[config.mk]
export PLATFORM = asap7
export DESIGN_NAME = decryption_key_generator
export DESIGN_NICKNAME = d
export VERILOG_FILES = /design/src/rtl/decryption_key_generator.sv
export SDC_FILE = /design/constraint.sdc
export NUM_CORES = 1
export LEC_CHECK = 0
export ABC_AREA = 1
export BUFFER_PORTS_ARGS = -buffer_cell BUFx2_ASAP7_75t_R
export CELL_PAD_IN_SITES_DETAIL_PLACEMENT = 1
export CELL_PAD_IN_SITES_GLOBAL_PLACEMENT = 1
export CORE_MARGIN = 1.2
export CORE_UTILIZATION = 51
export CORNER = TC
export DETAILED_ROUTE_END_ITERATION = 10
export PLACE_DENSITY = 0.92
export SKIP_LAST_GASP = 1
export SYNTH_ARGS = -nofsm -noshare
export SYNTH_HDL_FRONTEND = slang
export SYNTH_SLANG_ARGS = --single-unit
[constraint.sdc]
# times in ps, capacitances in fF
create_clock -name clk -period 980 [get_ports clk]
set_clock_uncertainty 20 [all_clocks]
set_input_delay 49 -clock clk [delete_from_list [all_inputs] [get_ports clk]]
set_output_delay 49 -clock clk [all_outputs]
set_load 0.5 [all_outputs]
[src/rtl/decryption_key_generator.sv]
`default_nettype none
// ============================================================================
// Module   : decryption_key_generator
// Purpose  : Computes d = e^-1 mod phi(n), phi = (p-1)(q-1), with the
//            extended Euclidean algorithm and a 16-cycle restoring divider.
// Revision : 1.0 - initial release
// ============================================================================
module decryption_key_generator (
  input  logic        clk,
  input  logic        reset,
  input  logic        start,
  input  logic [7:0]  p,
  input  logic [7:0]  q,
  input  logic [7:0]  e,
  output logic [15:0] d,
  output logic        finish,
  output logic        error,
  output logic        busy
);

  typedef enum logic [2:0] {
    S_IDLE = 3'd0,
    S_DIV  = 3'd1,
    S_UPD  = 3'd2,
    S_FIX  = 3'd3,
    S_DONE = 3'd4
  } state_t;

  state_t             state_q, state_d;
  logic [7:0]         p_q, p_d, q_q, q_d;
  logic [15:0]        r0_q, r0_d, r1_q, r1_d;
  logic signed [16:0] t0_q, t0_d, t1_q, t1_d;
  logic [15:0]        quo_q, quo_d, rem_q, rem_d;
  logic [3:0]         cnt_q, cnt_d;
  logic               illegal_q, illegal_d;
  logic [15:0]        dout_q, dout_d;
  logic               finish_q, finish_d, error_q, error_d;

  // phi from the latched primes (used in FIX) and from the live inputs (load)
  logic [15:0] w_phi, w_phi_in;
  assign w_phi    = {8'd0, p_q - 8'd1} * {8'd0, q_q - 8'd1};
  assign w_phi_in = {8'd0, p - 8'd1} * {8'd0, q - 8'd1};

  // One restoring-division step: shift in the next dividend bit, try subtract
  logic [16:0] w_part;
  logic        w_ge;
  logic [15:0] w_rem_sub;
  assign w_part    = {rem_q, r0_q[cnt_q]};
  assign w_ge      = (w_part >= {1'b0, r1_q});
  assign w_rem_sub = w_part[15:0] - r1_q;

  // Q*t1 kept to 17 bits; exact because |t| never exceeds phi
  logic signed [16:0] w_prod;
  assign w_prod = $signed({1'b0, quo_q}) * t1_q;

  // Negative Bezout coefficient folded into 0..phi-1 (mod 2^16 is enough)
  logic [15:0] w_t0_adj;
  assign w_t0_adj = t0_q[15:0] + w_phi;

  logic w_accept;
  assign w_accept = start && ((state_q == S_IDLE) || (state_q == S_DONE));

  // Next-state and datapath update
  always_comb begin
    state_d   = state_q;
    p_d       = p_q;
    q_d       = q_q;
    r0_d      = r0_q;
    r1_d      = r1_q;
    t0_d      = t0_q;
    t1_d      = t1_q;
    quo_d     = quo_q;
    rem_d     = rem_q;
    cnt_d     = cnt_q;
    illegal_d = illegal_q;
    dout_d    = dout_q;
    finish_d  = finish_q;
    error_d   = error_q;

    if (w_accept) begin
      p_d       = p;
      q_d       = q;
      dout_d    = 16'd0;
      finish_d  = 1'b0;
      error_d   = 1'b0;
      r0_d      = w_phi_in;
      r1_d      = {8'd0, e};
      t0_d      = 17'sd0;
      t1_d      = 17'sd1;
      quo_d     = 16'd0;
      rem_d     = 16'd0;
      cnt_d     = 4'd15;
      illegal_d = (p < 8'd2) || (q < 8'd2) || (e == 8'd0);
      if (illegal_d || (e == 8'd0)) state_d = S_FIX;
      else                          state_d = S_DIV;
    end else begin
      case (state_q)
        S_DIV: begin
          quo_d = {quo_q[14:0], w_ge};
          rem_d = w_ge ? w_rem_sub : w_part[15:0];
          cnt_d = cnt_q - 4'd1;
          if (cnt_q == 4'd0) state_d = S_UPD;
        end
        S_UPD: begin
          r0_d  = r1_q;
          r1_d  = rem_q;
          t0_d  = t1_q;
          t1_d  = t0_q - w_prod;
          quo_d = 16'd0;
          rem_d = 16'd0;
          cnt_d = 4'd15;
          if (rem_q == 16'd0) state_d = S_FIX;
          else                state_d = S_DIV;
        end
        S_FIX: begin
          if (illegal_q || (r0_q != 16'd1)) begin
            dout_d  = 16'd0;
            error_d = 1'b1;
          end else begin
            dout_d  = t0_q[16] ? w_t0_adj : t0_q[15:0];
            error_d = 1'b0;
          end
          finish_d = 1'b1;
          state_d  = S_DONE;
        end
        default: ;
      endcase
    end
  end

  // State register with synchronous reset taking priority over start
  always_ff @(posedge clk) begin
    if (reset) begin
      state_q   <= S_IDLE;
      p_q       <= 8'd0;
      q_q       <= 8'd0;
      r0_q      <= 16'd0;
      r1_q      <= 16'd0;
      t0_q      <= 17'sd0;
      t1_q      <= 17'sd0;
      quo_q     <= 16'd0;
      rem_q     <= 16'd0;
      cnt_q     <= 4'd0;
      illegal_q <= 1'b0;
      dout_q    <= 16'd0;
      finish_q  <= 1'b0;
      error_q   <= 1'b0;
    end else begin
      state_q   <= state_d;
      p_q       <= p_d;
      q_q       <= q_d;
      r0_q      <= r0_d;
      r1_q      <= r1_d;
      t0_q      <= t0_d;
      t1_q      <= t1_d;
      quo_q     <= quo_d;
      rem_q     <= rem_d;
      cnt_q     <= cnt_d;
      illegal_q <= illegal_d;
      dout_q    <= dout_d;
      finish_q  <= finish_d;
      error_q   <= error_d;
    end
  end

  assign d      = dout_q;
  assign finish = finish_q;
  assign error  = error_q;
  assign busy   = (state_q == S_DIV) || (state_q == S_UPD) || (state_q == S_FIX);

endmodule
`default_nettype wire

==> summary.txt, run 1 <==
Worst setup path
  • Critical Path AT: 930 ps
  • Critical path type: reg2reg
  • CP Capture Type: flip-flop
  • Maximum fanout along the worst path: 11
  • Reg2reg path depth: 19
  • Setup crit start kind: flip-flop
  • Crit path required time: 1019 ps

Finish
  • Final Non-Filler Cells: 2395
  • Area Growth Syn to Fin: 4.57%
  • Final core occ: 54.3%
  • Share of layout cells above drive strength 1: 26.7%
  • Commonest non-fill, non-tap cell in the layout: INVx1
  • Ant diodes: 0
  • # fillers: 3457
  • Fin nets: 2441
  • Most frequent cells in the layout: 413 x INVx1, 249 x NAND2x1, 235 x NOR2x1

Timing
  • Worst Tran Pin Value: 280 ps
  • Endpoints failing hold: 0
  • Slew headroom: 12.5%
  • Final worst slack: 88.9 ps
  • Setup_tns: 0 ps
  • Unrepaired setup endpoints after global routing: no
  • Min Tclk post-route: 891 ps
  • Setup-failing EPs final: 0
  • Part of the cycle the worst path needs: 90.9%
  • Fmax: 1.12 GHz
  • Slew Viols, Final: 0

Synth
  • Main synth FF type: DFFHQNx1
  • Synth Cell Area: 252 um2
  • Sequential element share of the synthesized area: 16.2%
  • Mapped Nets: 2429
  • Syn Inst Count: 2208
  • Yosys warns: 1
  • Seq cells post-synth: 140
  • Async SR Flop Fraction: 0%
  • Avg Cell Area, Syn: 0.114 um2
  • Synth cell types: 41

Global route
  • Pin count of the biggest net entering global routing: 62
  • First-pass GRT wire length: 9720 um
  • Total Routing Usage GR: 12.4%
  • Vias in the first global route: 18223
  • GRT overflow: 0

CTS
  • Total CTS buffers: 17
  • Clock Sinks: 140
  • CTS root buffer: BUFx8
  • Worst-path clk slew: 15 ps
  • H-Tree Level Count: 4
  • CTS tree: built
  • CTS Buffer Depth: 2
  • Worst skew pair latency: 83 ps
  • Post-CTS Resized: 0

Floorplanning
  • I/O pin count: 46
  • Core Rows: 81
  • Placeable Area: 485 um2
  • Width of the chip: 24.6 um
  • Die area: 607 um2
  • Initial Utilization: 52.0%
  • Die Y-Extent: 24.6 um

Routing
  • DR DRC count: 0
  • M3 WL post-DR: 3480 um
  • Total number of vias: 18187
  • Via/cell ratio: 7.59
  • Routed len/inst: 2.60 um
  • Wl on M2: 2030 um
  • TritonRoute pass-1 iters: 6
  • Routed wl M4: 569 um
  • Routed WL: 6220 um
  • Drt initial violations: 404
  • ANT nets after route: 0

Placed design
  • Post-DP HPWL: 4690 um
  • Port Buf Inserts: 45
  • Final GP Congestion: 0.609
  • Setup WS pre-CTS: 98.7 ps
  • DP Cell Count: 2339

Hold path
  • Hold crit path type: in2reg
  • Min-Delay Path Depth: 2

Status
  • Outcome: finished, final reports clean

Run
  • Max_cap viols: 0
[Yosys cell counts, types with 5 or more instances]
cell	number	area share (%)
OAI21x1	45	2.1
DFFHQNx1	140	16
AND3x1	26	0.90
AO22x1	16	0.83
OA21x2	105	4.2
BUFx3	6	0.21
AO21x1	119	4.1
OR3x1	23	0.80
NOR3x1	6	0.38
NAND2x2	5	0.29
XOR2x2	150	9.5
NOR2x2	6	0.35
AOI22x1	8	0.46
AOI21x1	102	4.7
OR2x2	17	0.59
NOR2x1	235	8.1
INVx1	414	7.2
NAND2x1	249	8.6
AND4x1	8	0.32
NAND3x1	14	0.89
FAx1	194	16
XNOR2x2	53	3.4
AO32x1	22	1.0
AND2x2	116	4.0
MAJx2	9	0.47
BUFx2	73	2.1
BUFx6f	6	0.35
OA211x2	15	0.69
[stage by stage]
stage	hold WS, ps	cell area [um2]
final	2.49	264
after global routing	0.111	264
after CTS	0.674	264
after detailed placement	34.9	254
after global placement	33.5	254
after floorplan	31.3	252
[routing by layer]
layer | vias up | GRT usage (%) | share of wire (%)
M1 | 6424 | - | -
M6 | 0 | 0 | 0.016
M2 | 10476 | 26.3 | 33
M5 | 4 | 2.13 | 2.2
M4 | 132 | 2.14 | 9.1
M7 | - | 0 | 0
M3 | 1151 | 28.8 | 56
[worst max-delay path, stage by stage, from the launching register on]
cell	delay, ps
DFFHQNx1	87
INVx1	74
NAND2x1	37
FAx1	54
INVx1	20
FAx1	75
FAx1	70
INVx1	22
FAx1	64
FAx1	60
INVx1	25
FAx1	67
NOR2x1	34
NOR2x1	32
AND2x2	30
INVx1	11
OA21x2	22
OA21x2	21
XOR2x2	27
AOI21x1	11
[state kept, by name, summed over array words and instances (netlist names)]
signal	cells
error	1
state_q	3
t1_q	17
finish	1
p_q	8
rem_q	16
quo_q	16
cnt_q	4
r1_q	16
r0_q	16
q_q	8
d	16
illegal_q	1
t0_q	17
[cells by family (layout without fill, tap and decap cells)]
group / count (synthesis) / after routing / share of synthesized area (%)
AOI/OAI and AO/OA: 442 / 442 / 18.8
xor gates and xnor gates: 205 / 205 / 13.0
adders and majority gates: 203 / 203 / 16.2
buffers and inverters: 505 / 530 / 10.0
DFF: 140 / 140 / 16.2
and+or+nand+nor: 713 / 713 / 25.7
[what timing repair did]
item,4_1_cts,5_1_grt
setup buffers,0,0
hold buffers,24,0
hold endpoints to repair,21,0
[path summary, 6_finish.rpt]
kind             start   endpoint  slack, ps
max reg2reg    t1_q[0]   t1_q[15]         89
min reg2reg  illegal_q  illegal_q         36
min               q[0]     q_q[0]          2
max            t1_q[0]   t1_q[15]         89
[layout make-up]
class / count / area [um2] / area share (%)
well taps: 162 / 4.72 / 1.79
clock buffers: 21 / 6.14 / 2.33
multi-input cells: 1563 / 186 / 70.6
flip-flops and latches: 140 / 40.8 / 15.5
repair buffers: 80 / 5.99 / 2.27
clock inverters: 11 / 1.60 / 0.608
inverters: 418 / 18.4 / 6.98
Power of run 1 is left out: the tool's default activity adds up to more than one toggle a clock period on the data nets, which glitch-free logic cannot reach.
==> run 2: changes to the inputs <==
Settings changed: CORE_MARGIN 1.2 to default.
==> summary.txt, run 2 (synthesis gave the netlist of run 1 again) <==
Placed design
  • Port Buf Inserts: 45
  • Final GP Congestion: 0.588
  • Setup WS pre-CTS: 105 ps
  • Post-DP HPWL: 4620 um

CTS
  • Clock Sinks: 140
  • Worst-path clk slew: 17 ps
  • H-Tree Level Count: 4
  • CTS root buffer: BUFx8
  • Total CTS buffers: 17
  • CTS Buffer Depth: 2
  • CTS tree: built
  • Worst skew pair latency: 83 ps

Floorplanning
  • Core Rows: 82
  • Placeable Area: 491 um2
  • Width of the chip: 24.2 um
  • Die Y-Extent: 24.2 um
  • I/O pin count: 46
  • Initial Utilization: 51.3%
  • Die area: 588 um2

Timing
  • Part of the cycle the worst path needs: 93.3%
  • Unrepaired setup endpoints after global routing: no
  • Setup_tns: 0 ps
  • Slew Viols, Final: 0
  • Endpoints failing hold: 0
  • Fmax: 1.09 GHz
  • Final worst slack: 65.5 ps
  • Slew headroom: 17.1%
  • Setup-failing EPs final: 0
  • Worst Tran Pin Value: 265 ps
  • Final hold slack: 11.2 ps
  • Min Tclk post-route: 914 ps

Routing
  • ANT nets after route: 0
  • DR DRC count: 0
  • Drt initial violations: 387
  • Routed WL: 6320 um
  • TritonRoute pass-1 iters: 4
  • Routed len/inst: 2.62 um
  • Via/cell ratio: 7.52
  • Total number of vias: 18145

Global route
  • First-pass GRT wire length: 9920 um
  • Pin count of the biggest net entering global routing: 51
  • GRT overflow: 0
  • Vias in the first global route: 18433
  • Total Routing Usage GR: 13.3%

Finish
  • Fin nets: 2457
  • Most frequent cells in the layout: 413 x INVx1, 249 x NAND2x1, 235 x NOR2x1
  • Ant diodes: 0
  • Commonest non-fill, non-tap cell in the layout: INVx1
  • # fillers: 3504
  • Final core occ: 54.3%
  • Share of layout cells above drive strength 1: 27.3%
  • Area Growth Syn to Fin: 5.76%
  • Largest regs: t0_q: 17 flops, t1_q: 17 flops

Run
  • Max_cap viols: 0

Worst setup path
  • Critical path type: reg2reg
  • Maximum fanout along the worst path: 11
  • Critical Path AT: 957 ps
  • Worst path most repeated cell: FAx1
  • Crit path required time: 1023 ps
  • CP Capture Type: flip-flop
  • Slowest cell delay on critical path: 90 ps
  • Max stage delay cell, worst path: DFFHQNx1
  • Crit-path cells: INVx1 -> NAND2x1 -> FAx1 -> INVx1 -> FAx1 -> FAx1 -> INVx1 -> FAx1 -> FAx1 -> INVx1 -> FAx1 -> NOR2x1 -> NOR2x1 -> AND2x2 -> INVx1 -> OA21x2 -> OA21x2 -> XOR2x2 -> AOI21x1
  • Setup crit start kind: flip-flop

Hold path
  • Hold crit path type: in2reg

Status
  • Outcome: finished, final reports clean
run 2: repair_timing:
| action | 4_1_cts | 5_1_grt |
|---|---|---|
| hold buffers | 36 | 0 |
| hold endpoints to repair | 30 | 0 |
| setup buffers | 0 | 0 |
| setup endpoints to repair | 0 | 0 |
| resized for setup | 0 | 0 |
run 2: area by class of cell:
class	count	area, um2	share of cell area [%]
tap	164	4.78	1.79
multi-input combinational	1563	186	69.8
clock buffer	22	7.26	2.72
inverter	418	18.4	6.90
sequential	140	40.8	15.3
timing repair buffer	96	7.22	2.71
clock inverter	10	2.20	0.825
run 2: layer usage:
metal | vias up | wire (um) | global-route usage (%)
M7 | - | 6 | 0.105
M6 | 2 | 2 | 0
M5 | 4 | 151 | 2.67
M4 | 114 | 600 | 2.38
M3 | 1099 | 3510 | 30.6
M2 | 10478 | 2050 | 28.2
M1 | 6448 | - | -
run 2: path summary, 6_finish.rpt:
path	depth (start not counted)	to	startpoint	slack, ps
max	19	t1_q[15]	t1_q[0]	66
min	4	q_q[3]	q[3]	11
max reg2reg	19	t1_q[15]	t1_q[0]	66
min reg2reg	1	illegal_q	illegal_q	39
run 2: critical path: cells and delay by family (launching register included):
kind	cells	cell delay [ps]
adders and majority gates	6	413
AOI/OAI and AO/OA	3	55
buffers and inverters	5	159
and+or+nand+nor	4	125
DFF	1	90
xor gates and xnor gates	1	27
run 2: per-stage QoR:
step	instance area, um2	cells
CTS	267	2413
finish	267	2413
floorplan	252	2208
global placement	255	2345
global route	267	2413
detailed placement	255	2345
Power of run 2 is left out for the same reason.
==> run 3: changes to the inputs <==
Settings changed: BUFFER_PORTS_ARGS -buffer_cell BUFx2_ASAP7_75t_R to -buffer_cell BUFx3_ASAP7_75t_R, SKIP_LAST_GASP 1 to default.
==> summary.txt, run 3 (synthesis gave the netlist of run 1 again) <==
Status
  • Outcome: finished, final reports clean

CTS
  • Setup Fix Bufs, Post-CTS: 0
  • CTS root buffer: BUFx8
  • Clock Sinks: 140
  • Post-CTS Resized: 0
  • Cts hold-fix bufs: 36
  • CTS tree: built
  • Worst-path clk slew: 16 ps
  • H-Tree Level Count: 4
  • Total CTS buffers: 17
  • CTS Buffer Depth: 2
  • Worst skew pair latency: 85 ps

Worst setup path
  • Setup crit start kind: flip-flop
  • Critical path type: reg2reg
  • Maximum fanout along the worst path: 11
  • R2R Path End: t1_q[15]
  • Critical Path AT: 951 ps
  • Crit path required time: 1021 ps
  • R2r setup slk: 70 ps
  • Reg2reg path depth: 19
  • Worst r2r src: t1_q[0]
  • CP Capture Type: flip-flop

Floorplanning
  • Initial Utilization: 51.3%
  • Core Rows: 82
  • Die area: 588 um2
  • Placeable Area: 491 um2
  • I/O pin count: 46
  • Die Y-Extent: 24.2 um
  • Width of the chip: 24.2 um

Timing
  • Slew Viols, Final: 0
  • Min Tclk post-route: 910 ps
  • Setup_tns: 0 ps
  • Final worst slack: 70.5 ps
  • Unrepaired setup endpoints after global routing: no
  • Endpoints failing hold: 0
  • Setup-failing EPs final: 0
  • Worst Tran Pin Value: 279 ps
  • Part of the cycle the worst path needs: 92.8%
  • Slew headroom: 12.8%
  • Fmax: 1.10 GHz

Hold path
  • HP Start: q[0]
  • Min-Delay Path Depth: 3
  • Worst Hold Path EP: q_q[0]
  • Hold crit path type: in2reg

Finish
  • Fin nets: 2457
  • Share of layout cells above drive strength 1: 27.3%
  • Commonest non-fill, non-tap cell in the layout: INVx1
  • Area Growth Syn to Fin: 5.48%
  • Most frequent cells in the layout: 413 x INVx1, 249 x NAND2x1, 235 x NOR2x1
  • Final core occ: 54.2%
  • Largest regs: t0_q: 17 flops, t1_q: 17 flops
  • Ant diodes: 0

Global route
  • Pin count of the biggest net entering global routing: 51
  • GRT Max-Usage Layer: M3
  • GRT overflow: 0
  • GR Layer Usage M2: 26.9%
  • First-pass GRT wire length: 9640 um
  • Total Routing Usage GR: 12.9%
  • M4 Usage GRT: 2.44%
  • M3 usage: 30.7%
  • Vias in the first global route: 18222

Routing
  • Routed WL: 6170 um
  • ANT nets after route: 0
  • Total number of vias: 18057
  • Routed len/inst: 2.56 um
  • DR DRC count: 0
  • Via/cell ratio: 7.48
  • Drt initial violations: 261
  • TritonRoute pass-1 iters: 4

Placed design
  • Setup WS pre-CTS: 116 ps
  • Final GP Congestion: 0.590
  • Port Buf Inserts: 45
  • Post-DP HPWL: 4620 um

Run
  • Max_cap viols: 0
==> run 3: changes by cell type in the layout (fill, tap and decap cells not counted), sizes merged <==
cell and change:
BUF -1, INV +4, CKINVDC -3
==> run 3: worst max-delay path, cell delays in order (launching register included) <==
cell      delay [ps]
DFFHQNx1          89
INVx1             75
NAND2x1           41
FAx1              57
INVx1             25
FAx1              82
FAx1              75
INVx1             22
FAx1              59
FAx1              60
INVx1             25
FAx1              66
NOR2x1            33
NOR2x1            31
AND2x2            29
INVx1             11
OA21x2            23
OA21x2            22
XOR2x2            27
AOI21x1           11
==> run 3: layout make-up <==
class,count,area (um2)
fillers,3506,225
well taps,164,4.78
repair buffers,96,7.87
flip-flops and latches,140,40.8
multi-input cells,1563,186
inverters,418,18.4
clock buffers,21,6.59
clock inverters,11,1.53
==> run 3: worst max-delay path by stage <==
stage	startpoint	endpoint	slack (ps)	cells after the start
CTS	t1_q[1]	t1_q[15]	82	19
floorplan	t1_q[4]	t1_q[16]	191	21
finish	t1_q[0]	t1_q[15]	70	19
global route	t1_q[0]	t1_q[15]	44	19
global placement	t1_q[3]	t1_q[16]	138	19
detailed placement	t1_q[0]	t1_q[15]	116	19
==> run 3: through the flow <==
stage          cells  area (um2)  hold WS (ps)
3_3_place_gp    2345         255          33.4
5_1_grt         2413         266          2.36
4_1_cts         2413         266          1.16
3_5_place_dp    2345         255          33.6
6_report        2413         266          4.60
2_1_floorplan   2208         252          31.3
==> run 3: layer usage <==
layer,wire length (um),vias to the layer above
M1,-,6453
M2,1970,10459
M3,3510,1039
M4,584,106
M5,102,0
M6,0,0
M7,0,-
Power of run 3 is left out for the same reason.
